`config.mk`:
```
export PLATFORM = ihp-sg13g2
export DESIGN_NAME = sipo_deser
export DESIGN_NICKNAME = d
export VERILOG_FILES = /design/src/rtl/sipo_deser.sv
export SDC_FILE = /design/constraint.sdc
export NUM_CORES = 1
export LEC_CHECK = 0
export BUFFER_PORTS_ARGS = -buffer_cell sg13g2_buf_2
export CORE_AREA = 18 18 81 84
export CTS_CLUSTER_SIZE = 4
export DETAILED_ROUTE_END_ITERATION = 7
export DIE_AREA = 0 0 99 102
export SLEW_MARGIN = 25
export SYNTH_ARGS = -nofsm -noshare
export SYNTH_HDL_FRONTEND = slang
export SYNTH_SLANG_ARGS = --single-unit
```
`constraint.sdc`:
```
create_clock -name clk -period 1 [get_ports clk]
set_input_delay 0.1 -clock clk [delete_from_list [all_inputs] [get_ports clk]]
set_output_delay 0.1 -clock clk [all_outputs]
set_load 0.05 [all_outputs]
```
`src/rtl/sipo_deser.sv`:
```
// sipo_deser: serial-in parallel-out deserializer with a one-word
// holding register on a valid/ready output and a sticky overrun flag.
module sipo_deser #(
  parameter int WIDTH     = 4,
  parameter bit MSB_FIRST = 1'b0
) (
  input  logic             clk,
  input  logic             reset_,
  input  logic             sin,
  input  logic             sin_valid,
  input  logic             sin_sync,
  output logic [WIDTH-1:0] dout,
  output logic             dout_valid,
  input  logic             dout_ready,
  output logic             busy,
  output logic             overrun,
  input  logic             ovr_clr
);

  localparam int CW = $clog2(WIDTH);
  localparam logic [CW-1:0] LAST = CW'(WIDTH - 1);

  logic [WIDTH-1:0] sreg;
  logic [WIDTH-1:0] sreg_nx;
  logic [WIDTH-1:0] word;
  logic [CW-1:0]    cnt;
  logic [CW-1:0]    cnt_nx;
  logic [CW-1:0]    k;
  logic [CW-1:0]    pos;
  logic             hold_full;
  logic             s_sync;
  logic             s_shift;
  logic             s_last;
  logic             done;
  logic             accept;
  logic             load;
  logic             drop;

  assign s_sync  = sin_valid & sin_sync;
  assign s_shift = sin_valid & ~sin_sync & (cnt != LAST);
  assign s_last  = sin_valid & ~sin_sync & (cnt == LAST);

  // sync forces the incoming bit to be bit 0 of a fresh word
  assign k   = sin_sync ? '0 : cnt;
  assign pos = MSB_FIRST ? (LAST - k) : k;

  always_comb begin
    sreg_nx = sreg;
    cnt_nx  = cnt;
    word    = sreg;
    done    = 1'b0;
    unique case (1'b1)
      s_sync: begin
        sreg_nx      = '0;
        sreg_nx[pos] = sin;
        cnt_nx       = CW'(1);
      end
      s_shift: begin
        sreg_nx[pos] = sin;
        cnt_nx       = cnt + CW'(1);
      end
      s_last: begin
        word[pos] = sin;
        done      = 1'b1;
        sreg_nx   = '0;
        cnt_nx    = '0;
      end
      default: ;
    endcase
  end

  assign accept = hold_full & dout_ready;
  assign load   = done & (~hold_full | dout_ready);
  assign drop   = done & hold_full & ~dout_ready;

  always_ff @(posedge clk or negedge reset_) begin
    if (!reset_) begin
      sreg      <= '0;
      cnt       <= '0;
      busy      <= 1'b0;
      dout      <= '0;
      hold_full <= 1'b0;
      overrun   <= 1'b0;
    end else begin
      sreg      <= sreg_nx;
      cnt       <= cnt_nx;
      busy      <= (cnt_nx != '0);
      hold_full <= load | (hold_full & ~accept);
      overrun   <= drop | (overrun & ~ovr_clr);
      if (load) dout <= word;
    end
  end

  assign dout_valid = hold_full;

endmodule
```
==> metrics.md, run 1 <==
| Metric | Value |
|---|---|
| Status | complete, no violations |
| CP peak stage delay | 0.23 ns |
| Final min period | 0.8276 ns |
| LEAKAGE | 182.5 nW |
| Pwr dens | 1088 nW/um2 |
| Total CTS buffers | 3 |
| Ports | 14 |
| Setup Total Neg Slack | 0 ns |
| Worst R2R Path Depth | 3 |
| Initial drt markers | 13 |
| Htree depth | 1 |
| Yosys warns | 1 |
| FF+latch count, synth | 12 |
| Post-Synthesis Cells | 53 |
| Crit path max fanout | 4 |
| Area contributors post-synth | dfrbpq_1 57%, mux2_1 7.1%, buf_8 4.6% |
| NetSw | 0.2931 mW |
| Final Skew | 0.001543 ns |
| Routability congestion estimate | 0.4513 |
| Comb pwr share | 0.237 |
| Layout cell share with drive strength beyond 1 | 0.2464 |
| WHS | 0.1289 ns |
| Remaining antenna violation count | 0 |
| Slew HR | 0.9384 |
| Crit path cell chain | nor2b_2, and4_1, mux2_1 |
| Core Box Area | 4010 um2 |
| Total GRT Usage | 0.02295 |
| Worst hold path depth | 3 |
| I/O Buffers | 13 |
| Syn_area_per_cell | 19.38 um2 |
| CP Capture Type | flop |
| Die height | 102 um |
| Post-CTS resize count | 0 |
| Flop pwr share | 0.649 |
| Worst EP arrival | 0.88 ns |
| DR vias/cell | 5.101 |
| Post-CTS Hold Buffers | 0 |
| Worst min path class | in -> reg |
| Synth top area share | 0.5725 |
| GRT overflow | 0 |
| Seq/Total Area, Yosys | 0.5725 |
| DP Wirelength | 1204 um |
| ANT cells | 0 |
| Critical Path RT | 1.05 ns |
| Max-Cap Viols | 0 |
| FF-to-FF Start | cnt[0]$_DFF_PN0_ |
| Tap Cells | 0 |
| Router iterations before antenna repair | 4 |
| Pins over their fanout limit | 0 |
| Kind of start point of the critical path | flop |
| Worst-Skew Late Latency | 0.16 ns |
| TritonCTS Sinks | 12 |
| Initial antenna violation count | 0 |
| Largest net degree at the start of global routing | 9 |
| Max Buffers Root-to-Sink | 2 |
| Layout Area Growth over Synthesis | 10.25% |
| Num rows | 17 |
| DIE AREA | 10100 um2 |
| Min-Delay Startpoint | ovr_clr |
| Most common cell after layout, fill and taps aside | buf_2 |
| Clock-pin slew on the worst setup and hold paths | 0.06 ns |
| Worst slew pin tran | 0.1545 ns |
| Vias in the first global route | 403 |
| Syn_nets | 60 |
| Reg2reg end | dout[2]$_DFFE_PN0P_ |
| CTS tree | done |
| Root Driver | buf_2 |
| Synthesized cell area | 1027 um2 |
| RSZ-0062 raised after global routing | no |
| Crit path max-delay cell type | and4_1 |
| Clock Power Share | 0.114 |
| Post-Route WL | 1416 um |
| DRC Markers | 0 |
| Yosys top cell by area | dfrbpq_1 |
| Pint | 0.9383 mW |
| Power Total | 1.232 mW |
| Crit path buffers/inverters | 0 |
| Period utilisation layout | 0.8276 |
| Initial Utilization | 0.2561 |
| Setup Buffers After CTS | 0 |
| Final hold viol count | 0 |
| WL/cell | 20.52 um |
| Setup Viol. Count Final | 0 |
| Netlist cell types | 20 |
| Max Slew Vio Count | 0 |
| Vias post-DR | 352 |
| Critical path type | reg -> reg |
| Endpoint of the worst hold path | overrun$_DFF_PN0_ |
| Die Wd | 99 um |
| Net Sw Frac | 0.2380 |
| Commonest non-fill, non-tap cells in the layout | 16 x buf_2, 12 x dfrbpq_1, 5 x inv_1, 5 x o21ai_1, 4 x mux2_1 |
| Peak VDD IR | 5.457 mV |
| Reg2reg setup slack | 0.17 ns |
| Fmax | 1208 MHz |
| Nets@finish | 78 |
| First-pass GRT wire length | 2448 um |
| CP delay by family, top | simple AND/OR/NAND/NOR gates |
final cells by class:
| type | instances | area (um2) |
|---|---|---|
| Timing Repair Buffer | 16 | 139.7 |
| Clock buffer | 3 | 27.22 |
| Multi-Input combinational cell | 33 | 350.2 |
| Sequential cell | 12 | 587.9 |
| Fill cell | 280 | 2878 |
| Inverter | 5 | 27.22 |
stage by stage:
stage	util	cell area, um2	setup slack (ns)	std cells
after floorplan	-	1027	0.09318	53
after global placement	0.2756	1105	0.1932	66
after detailed placement	0.2756	1105	0.1821	66
after CTS	0.2824	1132	0.1655	69
after global routing	0.2824	1132	0.1098	69
final	0.2824	1132	0.1724	69
power by group through the flow:
stage / Sequential [mW] / Combinational (mW) / Clock, mW
6_report: 0.800 / 0.291 / 0.141
5_1_grt: 0.807 / 0.317 / 0.176
4_1_cts: 0.802 / 0.296 / 0.146
3_5_place_dp: 0.813 / 0.296 / 0
3_3_place_gp: 0.812 / 0.293 / 0
2_1_floorplan: 0.918 / 0.115 / 0
tightest hold or removal path, stage by stage:
cell,delay (ns)
buf_2,0.05
nand2b_1,0.06
o21ai_1,0.04
cells by family (layout without fill, tap and decap cells):
group	count (synthesis)	count (layout)	share of synthesized area
compound gates	10	10	0.09181
xor+xnor	1	1	0.01414
buf+inv	8	24	0.08658
flops	12	12	0.5725
mux	4	4	0.07068
simple gates	18	18	0.1643
state kept, by name (all words and copies together), names as in the netlist:
signal      count
overrun         1
sreg            3
busy            1
cnt             2
dout            4
dout_valid      1
cell usage after synthesis, drive strengths merged:
cell     n
nand2b   3
nor2     3
or3      1
buf      3
nor2b    3
dfrbpq  12
nand2    3
mux2     4
a21oi    3
xor2     1
and2     1
nand3b   1
a22oi    2
or2      1
and4     1
nand3    1
inv      5
o21ai    5
worst max path at each step:
stage / startpoint / endpoint / cells past startpoint
after floorplan: dout_valid$_DFF_PN0_ / dout[0]$_DFFE_PN0P_ / 4
after global placement: cnt[0]$_DFF_PN0_ / dout[1]$_DFFE_PN0P_ / 3
after detailed placement: cnt[0]$_DFF_PN0_ / dout[2]$_DFFE_PN0P_ / 3
after CTS: cnt[0]$_DFF_PN0_ / dout[2]$_DFFE_PN0P_ / 3
after global routing: cnt[0]$_DFF_PN0_ / dout[1]$_DFFE_PN0P_ / 3
final: cnt[0]$_DFF_PN0_ / dout[2]$_DFFE_PN0P_ / 3
metal layers:
| metal | up-vias | GRT usage | routed length (um) |
|---|---|---|---|
| Metal1 | 216 | - | - |
| Metal2 | 134 | 0.05172 | 732 |
| Metal3 | 2 | 0.04088 | 675 |
| Metal4 | 0 | 0 | 7 |
| Metal5 | - | 0 | 0 |
(Power assumes the default switching activity.)
==> run 2, diff against run 1 <==
==> constraint.sdc (replaced) <==
create_clock -name clk -period 0.8 [get_ports clk]
set_input_delay 0.08 -clock clk [delete_from_list [all_inputs] [get_ports clk]]
set_output_delay 0.08 -clock clk [all_outputs]
set_load 0.05 [all_outputs]
==> run 2 against run 1 <==
Net effect: worst hold slack lost 0.030 ns; fmax grew 3.8%; clock-buffer cell count grew 1; cell count grew 7.2%; flip-flop and latch count is the same; sequential share of layout area shrank 2.2 points; via count grew 14%; routed wire length grew 9.3%; clock power grew 48%; power grew 29%; critical endpoint is now dout[3]$_DFFE_PN0P_.
==> metrics.md, run 2 (synthesis results as in run 1) <==
| Metric | Value |
|---|---|
| WL/cell | 20.91 um (+1.9%) |
| Ports | 14 (unchanged) |
| Endpoint of the worst hold path | overrun$_DFF_PN0_ |
| Largest net degree at the start of global routing | 9 (unchanged) |
| GR Util Metal2 | 0.06159 (+0.009873) |
| Crit path max fanout | 4 (unchanged) |
| Fin cells | 74 (+7.2%) |
| Pint | 1.200 mW (+28%) |
| Most common cell after layout, fill and taps aside | buf_2 |
| Worst EP arrival | 0.86 ns (-0.02 ns) |
| ANT cells | 0 (unchanged) |
| RSZ-0062 raised after global routing | yes |
| CTS tree | done |
| CP Capture Type | flop |
| Setup Viol. Count Final | 0 (unchanged) |
| Initial antenna violation count | 0 (unchanged) |
| First-pass GRT wire length | 2512 um (+2.6%) |
| Worst slew pin tran | 0.1157 ns (-0.03879 ns) |
| Vias post-DR | 401 (+14%) |
| I/O Buffers | 13 (unchanged) |
| DIE AREA | 10100 um2 (unchanged) |
| Metal3 GRT Util | 0.03382 (-0.007061) |
| Initial drt markers | 27 (+14) |
| Pins over their fanout limit | 0 (unchanged) |
| Die Wd | 99 um (unchanged) |
| Layout cell share with drive strength beyond 1 | 0.3243 (+0.07795) |
| Kind of start point of the critical path | flop |
| Slew HR | 0.9539 (+0.01547) |
| Max-Cap Viols | 0 (unchanged) |
| Num rows | 17 (unchanged) |
| Grt peak-use layer | Metal2 |
| Total CTS buffers | 3 (unchanged) |
| DRC Markers | 0 (unchanged) |
| GRT overflow | 0 (unchanged) |
| Final Skew | 0.004722 ns (+0.003179 ns) |
| Layout Area Growth over Synthesis | 15.90% |
| Post-Route WL | 1547 um (+9.3%) |
| Total GRT Usage | 0.02315 (+0.0002086) |
| Reg2reg setup slack | 0.003 ns (-0.17 ns) |
| DR vias/cell | 5.419 (+6.2%) |
| NetSw | 0.3895 mW (+33%) |
| Critical path type | reg -> reg |
| Period utilisation layout | 0.9965 (+0.1689) |
| Initial Utilization | 0.2561 (unchanged) |
| DP Worst Slack | -0.0008678 ns (-0.1829 ns) |
| Pwr dens | 1336 nW/um2 (+23%) |
| Power Total | 1.590 mW (+29%) |
| Peak VDD IR | 3.656 mV (-33%) |
| Largest regs | dout x4, sreg x3, cnt x2 |
| Max FFs per register | 4 (unchanged) |
| Worst min path class | in -> reg |
| Worst-Skew Late Latency | 0.17 ns (about the same) |
| Nets@finish | 82 (+5.1%) |
| Setup Total Neg Slack | 0 ns (unchanged) |
| Remaining antenna violation count | 0 (unchanged) |
| Vias in the first global route | 410 (+1.7%) |
| Die height | 102 um (unchanged) |
| Fmax | 1254 MHz (+3.8%) |
| GR Layer Usage Metal4 | 0 (unchanged) |
| Tap Cells | 0 (unchanged) |
| Routability congestion estimate | 0.4519 (+0.13%) |
| Router iterations before antenna repair | 3 (-1) |
| Fillers | 277 (-1.1%) |
| Net Sw Frac | 0.2450 (+0.007051) |
| LEAKAGE | 179.8 nW (-1.5%) |
| Clock Power Share | 0.131 (+0.017) |
| Worst hold path depth | 3 (unchanged) |
| WHS | 0.09880 ns (-0.03011 ns) |
| Reg2reg end | dout[3]$_DFFE_PN0P_ |
| Worst Setup Slack, final | 0.002805 ns (-0.1696 ns) |
| TritonCTS Sinks | 12 (unchanged) |
| Status | complete, no violations |
| Min-Delay Startpoint | ovr_clr |
| FF-to-FF Start | cnt[0]$_DFF_PN0_ |
| Commonest non-fill, non-tap cells in the layout | 18 x buf_2, 10 x dfrbpq_1, 5 x inv_1, 5 x o21ai_1, 5 x buf_1 |
| Comb pwr share | 0.239 (+0.002) |
| Max Buffers Root-to-Sink | 2 (unchanged) |
| Placed cells | 69 (+4.5%) |
| Final hold viol count | 0 (unchanged) |
| Clock-pin slew on the worst setup and hold paths | 0.06 ns (about the same) |
| Final min period | 0.7972 ns (-0.03040 ns) |
| Root Driver | buf_2 |
| Htree depth | 1 (unchanged) |
| Flop pwr share | 0.630 (-0.019) |
| Worst R2R Path Depth | 3 (unchanged) |
| Max Slew Vio Count | 0 (unchanged) |
| Core Box Area | 4010 um2 (unchanged) |
| Critical Path RT | 0.86 ns (-0.19 ns) |
| Post-CTS Hold Buffers | 0 (unchanged) |
| Biggest register | dout |
## run 2: stage by stage
stage	util	cell area, um2
after floorplan	-	1029
after global placement	0.2837	1138
after detailed placement	0.2837	1138
after CTS	0.2928	1174
after global routing	0.2968	1190
final	0.2968	1190
## run 2: critical path, cell delays in order (launching register included)
cell and delay, ns:
dfrbpq_2 0.20, nor2b_2 0.11, and4_2 0.21, mux2_1 0.17
## run 2: routing by layer
metal   vias to the layer above  part of all wire  wire (um)
Metal2                      172              0.56        865
Metal1                      227                 -          -
Metal5                        -                 0          0
Metal4                        0            0.0052          8
Metal3                        2              0.44        673
## run 2: area by class of cell
cell class / instances / area (um2) / share of cell area
inverter: 5 / 27.22 / 0.02287
sequential: 12 / 591.5 / 0.4969
clock buffer: 4 / 34.47 / 0.02896
timing repair buffer: 20 / 179.6 / 0.1509
multi-input combinational: 33 / 357.4 / 0.3003
## run 2: how the worst max path moves through the flow
stage                                 from                   to  slack (ns)  depth (start not counted)
after CTS                 cnt[0]$_DFF_PN0_  dout[3]$_DFFE_PN0P_      -0.005                          3
final                     cnt[0]$_DFF_PN0_  dout[3]$_DFFE_PN0P_       0.003                          3
after detailed placement  cnt[0]$_DFF_PN0_  dout[3]$_DFFE_PN0P_     -0.0009                          3
after global placement    cnt[0]$_DFF_PN0_  dout[1]$_DFFE_PN0P_      -0.001                          3
after global routing      cnt[0]$_DFF_PN0_  dout[3]$_DFFE_PN0P_       -0.04                          3
after floorplan           cnt[0]$_DFF_PN0_  dout[0]$_DFFE_PN0P_       -0.06                          5
## run 2: power by group through the flow
stage	clock network (mW)	logic (mW)	registers (mW)
floorplan	0	0.144	1.15
global placement	0	0.377	1.01
detailed placement	0	0.380	1.02
CTS	0.211	0.381	1.00
global route	0.236	0.408	1.01
finish	0.208	0.380	1.00
## run 2: repair_timing
action | 4_1_cts | 5_1_grt
pin swaps | 0 | 2
endpoints found under the setup margin | 4 | 9
gates resized for setup | 1 | 3
setup buffers | 0 | 1
==> run 3, diff against run 2 <==
--- a/config.mk
+++ b/config.mk
@@ -5,11 +5,11 @@
 export SDC_FILE = /design/constraint.sdc
 export NUM_CORES = 1
 export LEC_CHECK = 0
-export BUFFER_PORTS_ARGS = -buffer_cell sg13g2_buf_2
 export CORE_AREA = 18 18 81 84
 export CTS_CLUSTER_SIZE = 4
 export DETAILED_ROUTE_END_ITERATION = 7
 export DIE_AREA = 0 0 99 102
+export DONT_BUFFER_PORTS = 1
 export SLEW_MARGIN = 25
 export SYNTH_ARGS = -nofsm -noshare
 export SYNTH_HDL_FRONTEND = slang
==> run 3 against run 2 <==
Net effect: the run now ends with max-fanout violations unresolved; non-clock buffer count shrank 8; critical path type unchanged; global-route usage shrank 0.11 points; design area shrank 5.2%; largest power group unchanged; sequential share of layout area grew 2.7 points; combinational power shrank 12%; clock power shrank 3%; highest routed layer unchanged.
==> metrics.md, run 3 (synthesis results as in run 1) <==
| Metric | Value |
|---|---|
| RSZ-0062 raised after global routing | yes |
| Ports | 14 (unchanged) |
| Htree depth | 1 (unchanged) |
| CP Capture Type | flop |
| Pint | 1.173 mW (-2.3%) |
| Layout Area Growth over Synthesis | 9.894% |
| Grt peak-use layer | Metal2 |
| Max FFs per register | 4 (unchanged) |
| Root Driver | buf_2 |
| Worst EP arrival | 0.83 ns (-0.03 ns) |
| Max Buffers Root-to-Sink | 2 (unchanged) |
| Reg2reg setup slack | 0.02 ns (about the same) |
| Final core utilization | 0.2814 (-0.01539) |
| Slew HR | 0.8732 (-0.08061) |
| Worst R2R Path Depth | 3 (unchanged) |
| Commonest non-fill, non-tap cells in the layout | 10 x dfrbpq_1, 8 x buf_1, 5 x inv_1, 5 x o21ai_1, 5 x buf_2 |
| Most common cell after layout, fill and taps aside | dfrbpq_1 |
| Fin cells | 66 (-11%) |
| ANT cells | 0 (unchanged) |
| Tap Cells | 0 (unchanged) |
| First-pass GRT wire length | 2368 um (-5.7%) |
| Crit path cell chain | nor2b_2, and4_2, mux2_1 |
| Kind of start point of the critical path | flop |
| Largest regs | dout x4, sreg x3, cnt x2 |
| Num rows | 17 (unchanged) |
| Vias in the first global route | 383 (-6.6%) |
| DR vias/cell | 5.758 (+6.2%) |
| Initial Utilization | 0.2561 (unchanged) |
| Die Wd | 99 um (unchanged) |
| Comb pwr share | 0.217 (-0.022) |
| Power Total | 1.547 mW (-2.7%) |
| Setup Viol. Count Final | 0 (unchanged) |
| Post-Route WL | 1483 um (-4.1%) |
| Biggest register | dout |
| Crit path max fanout | 4 (unchanged) |
| Total CTS buffers | 3 (unchanged) |
| Total GRT Usage | 0.02201 (-0.001147) |
| Nets@finish | 74 (-9.8%) |
| Period utilisation layout | 0.9781 (-0.01843) |
| Initial drt markers | 26 (-3.7%) |
| LEAKAGE | 184.4 nW (+2.6%) |
| Logic depth of the worst path, buffers included | 3 (unchanged) |
| NetSw | 0.3734 mW (-4.1%) |
| Max-Cap Viols | 0 (unchanged) |
| Die height | 102 um (unchanged) |
| Max Slew Vio Count | 0 (unchanged) |
| Fmax | 1278 MHz (+1.9%) |
| WL/cell | 22.47 um (+7.5%) |
| Worst slew pin tran | 0.3178 ns (+0.2021 ns) |
| Router iterations before antenna repair | 3 (unchanged) |
| FF-to-FF Start | cnt[0]$_DFF_PN0_ |
| Net Sw Frac | 0.2414 (-0.003600) |
| Clock-pin slew on the worst setup and hold paths | 0.07 ns (about the same) |
| Worst setup path start | cnt[0]$_DFF_PN0_ |
| Status | complete, but fails checks |
| Flop pwr share | 0.653 (+0.023) |
| CP peak stage delay | 0.21 ns (about the same) |
| GRT overflow | 0 (unchanged) |
| Crit path buffers/inverters | 0 (unchanged) |
| Worst-Skew Late Latency | 0.17 ns (about the same) |
| Layout cell share with drive strength beyond 1 | 0.1515 (-0.1728) |
| DIE AREA | 10100 um2 (unchanged) |
| Crit path to | dout[2]$_DFFE_PN0P_ |
| Remaining antenna violation count | 0 (unchanged) |
| Setup Buffers After CTS | 0 (unchanged) |
| Final hold viol count | 0 (unchanged) |
| I/O Buffers | 0 (-13) |
| Final min period | 0.7825 ns (-0.01474 ns) |
| TritonCTS Sinks | 12 (unchanged) |
| GR Layer Usage Metal4 | 0 (unchanged) |
| GR Util Metal2 | 0.05595 (-0.005642) |
| Critical path type | reg -> reg |
| Pwr dens | 1370 nW/um2 (+2.6%) |
| Vias post-DR | 380 (-5.2%) |
| Reg2reg end | dout[2]$_DFFE_PN0P_ |
| DRC Markers | 0 (unchanged) |
| Final Skew | 0.009405 ns (+0.004683 ns) |
| Failing checks | max-fanout violations |
| CP delay by family, top | simple AND/OR/NAND/NOR gates |
| Critical Path RT | 0.85 ns (about the same) |
| Pins over their fanout limit | 1 (+1) |
| Metal3 GRT Util | 0.03419 (+0.0003716) |
| Clock Power Share | 0.130 (about the same) |
| DP Wirelength | 1152 um |
| Worst min path class | in -> reg |
| Peak VDD IR | 1.782 mV (-51%) |
| Core Box Area | 4010 um2 (unchanged) |
| Largest net degree at the start of global routing | 13 (+4) |
| Routability congestion estimate | 0.4526 (+0.15%) |
| CTS tree | done |
| Crit path max-delay cell type | and4_2 |
| Placed cells | 59 (-14%) |
| Initial antenna violation count | 0 (unchanged) |
run 3: cell types whose count changed in the layout (fill, tap and decap cells not counted), sizes merged:
cell	before	now
buf	24	13
dlygate4sd3	0	3
run 3: area by class of cell:
cell class,instances,area (um2)
inverter,5,27.22
timing repair buffer,12,117.9
clock buffer,4,34.47
multi-input combinational,33,357.4
sequential,12,591.5
fill,274,2881
run 3: how the worst min path moves through the flow:
stage	from	to	slack [ns]	depth (start not counted)
after floorplan	sin_sync	sreg[1]$_DFFE_PN0P_	0.16	1
after global placement	sin_sync	sreg[2]$_DFFE_PN0P_	0.17	1
after detailed placement	sin_sync	sreg[2]$_DFFE_PN0P_	0.17	1
after CTS	reset_	dout[0]$_DFFE_PN0P_	0.0009	0
after global routing	sin	dout[3]$_DFFE_PN0P_	0.01	1
final	sin	dout[3]$_DFFE_PN0P_	0.03	1
run 3: metal layers:
| metal | wire, um | vias up |
|---|---|---|
| Metal1 | - | 209 |
| Metal2 | 752 | 167 |
| Metal3 | 712 | 4 |
| Metal4 | 18 | 0 |
| Metal5 | 0 | - |
run 3: power groups by stage:
stage                     clock network (mW)  registers (mW)  logic [mW]
after detailed placement                   0            1.03       0.319
after CTS                              0.209            1.01       0.325
after global placement                     0            1.03       0.314
after floorplan                            0            1.15       0.144
after global routing                   0.233            1.02       0.359
final                                  0.201            1.01       0.335
run 3: stage by stage:
stage	setup WS, ns	hold slack (ns)	setup TNS (ns)	instance area [um2]
4_1_cts	0.01704	0.0008990	0	1087
2_1_floorplan	-0.06210	0.1613	-0.2484	1029
3_3_place_gp	0.02530	0.1682	0	1034
6_report	0.01755	0.03033	0	1129
3_5_place_dp	0.003060	0.1680	0	1034
5_1_grt	-0.01156	0.01488	-0.02156	1129
run 3: what timing repair did:
item,in CTS,in global routing
hold buffers,1,2
endpoints found under the hold margin,2,13
endpoints found under the setup margin,2,8
resized for setup,1,3
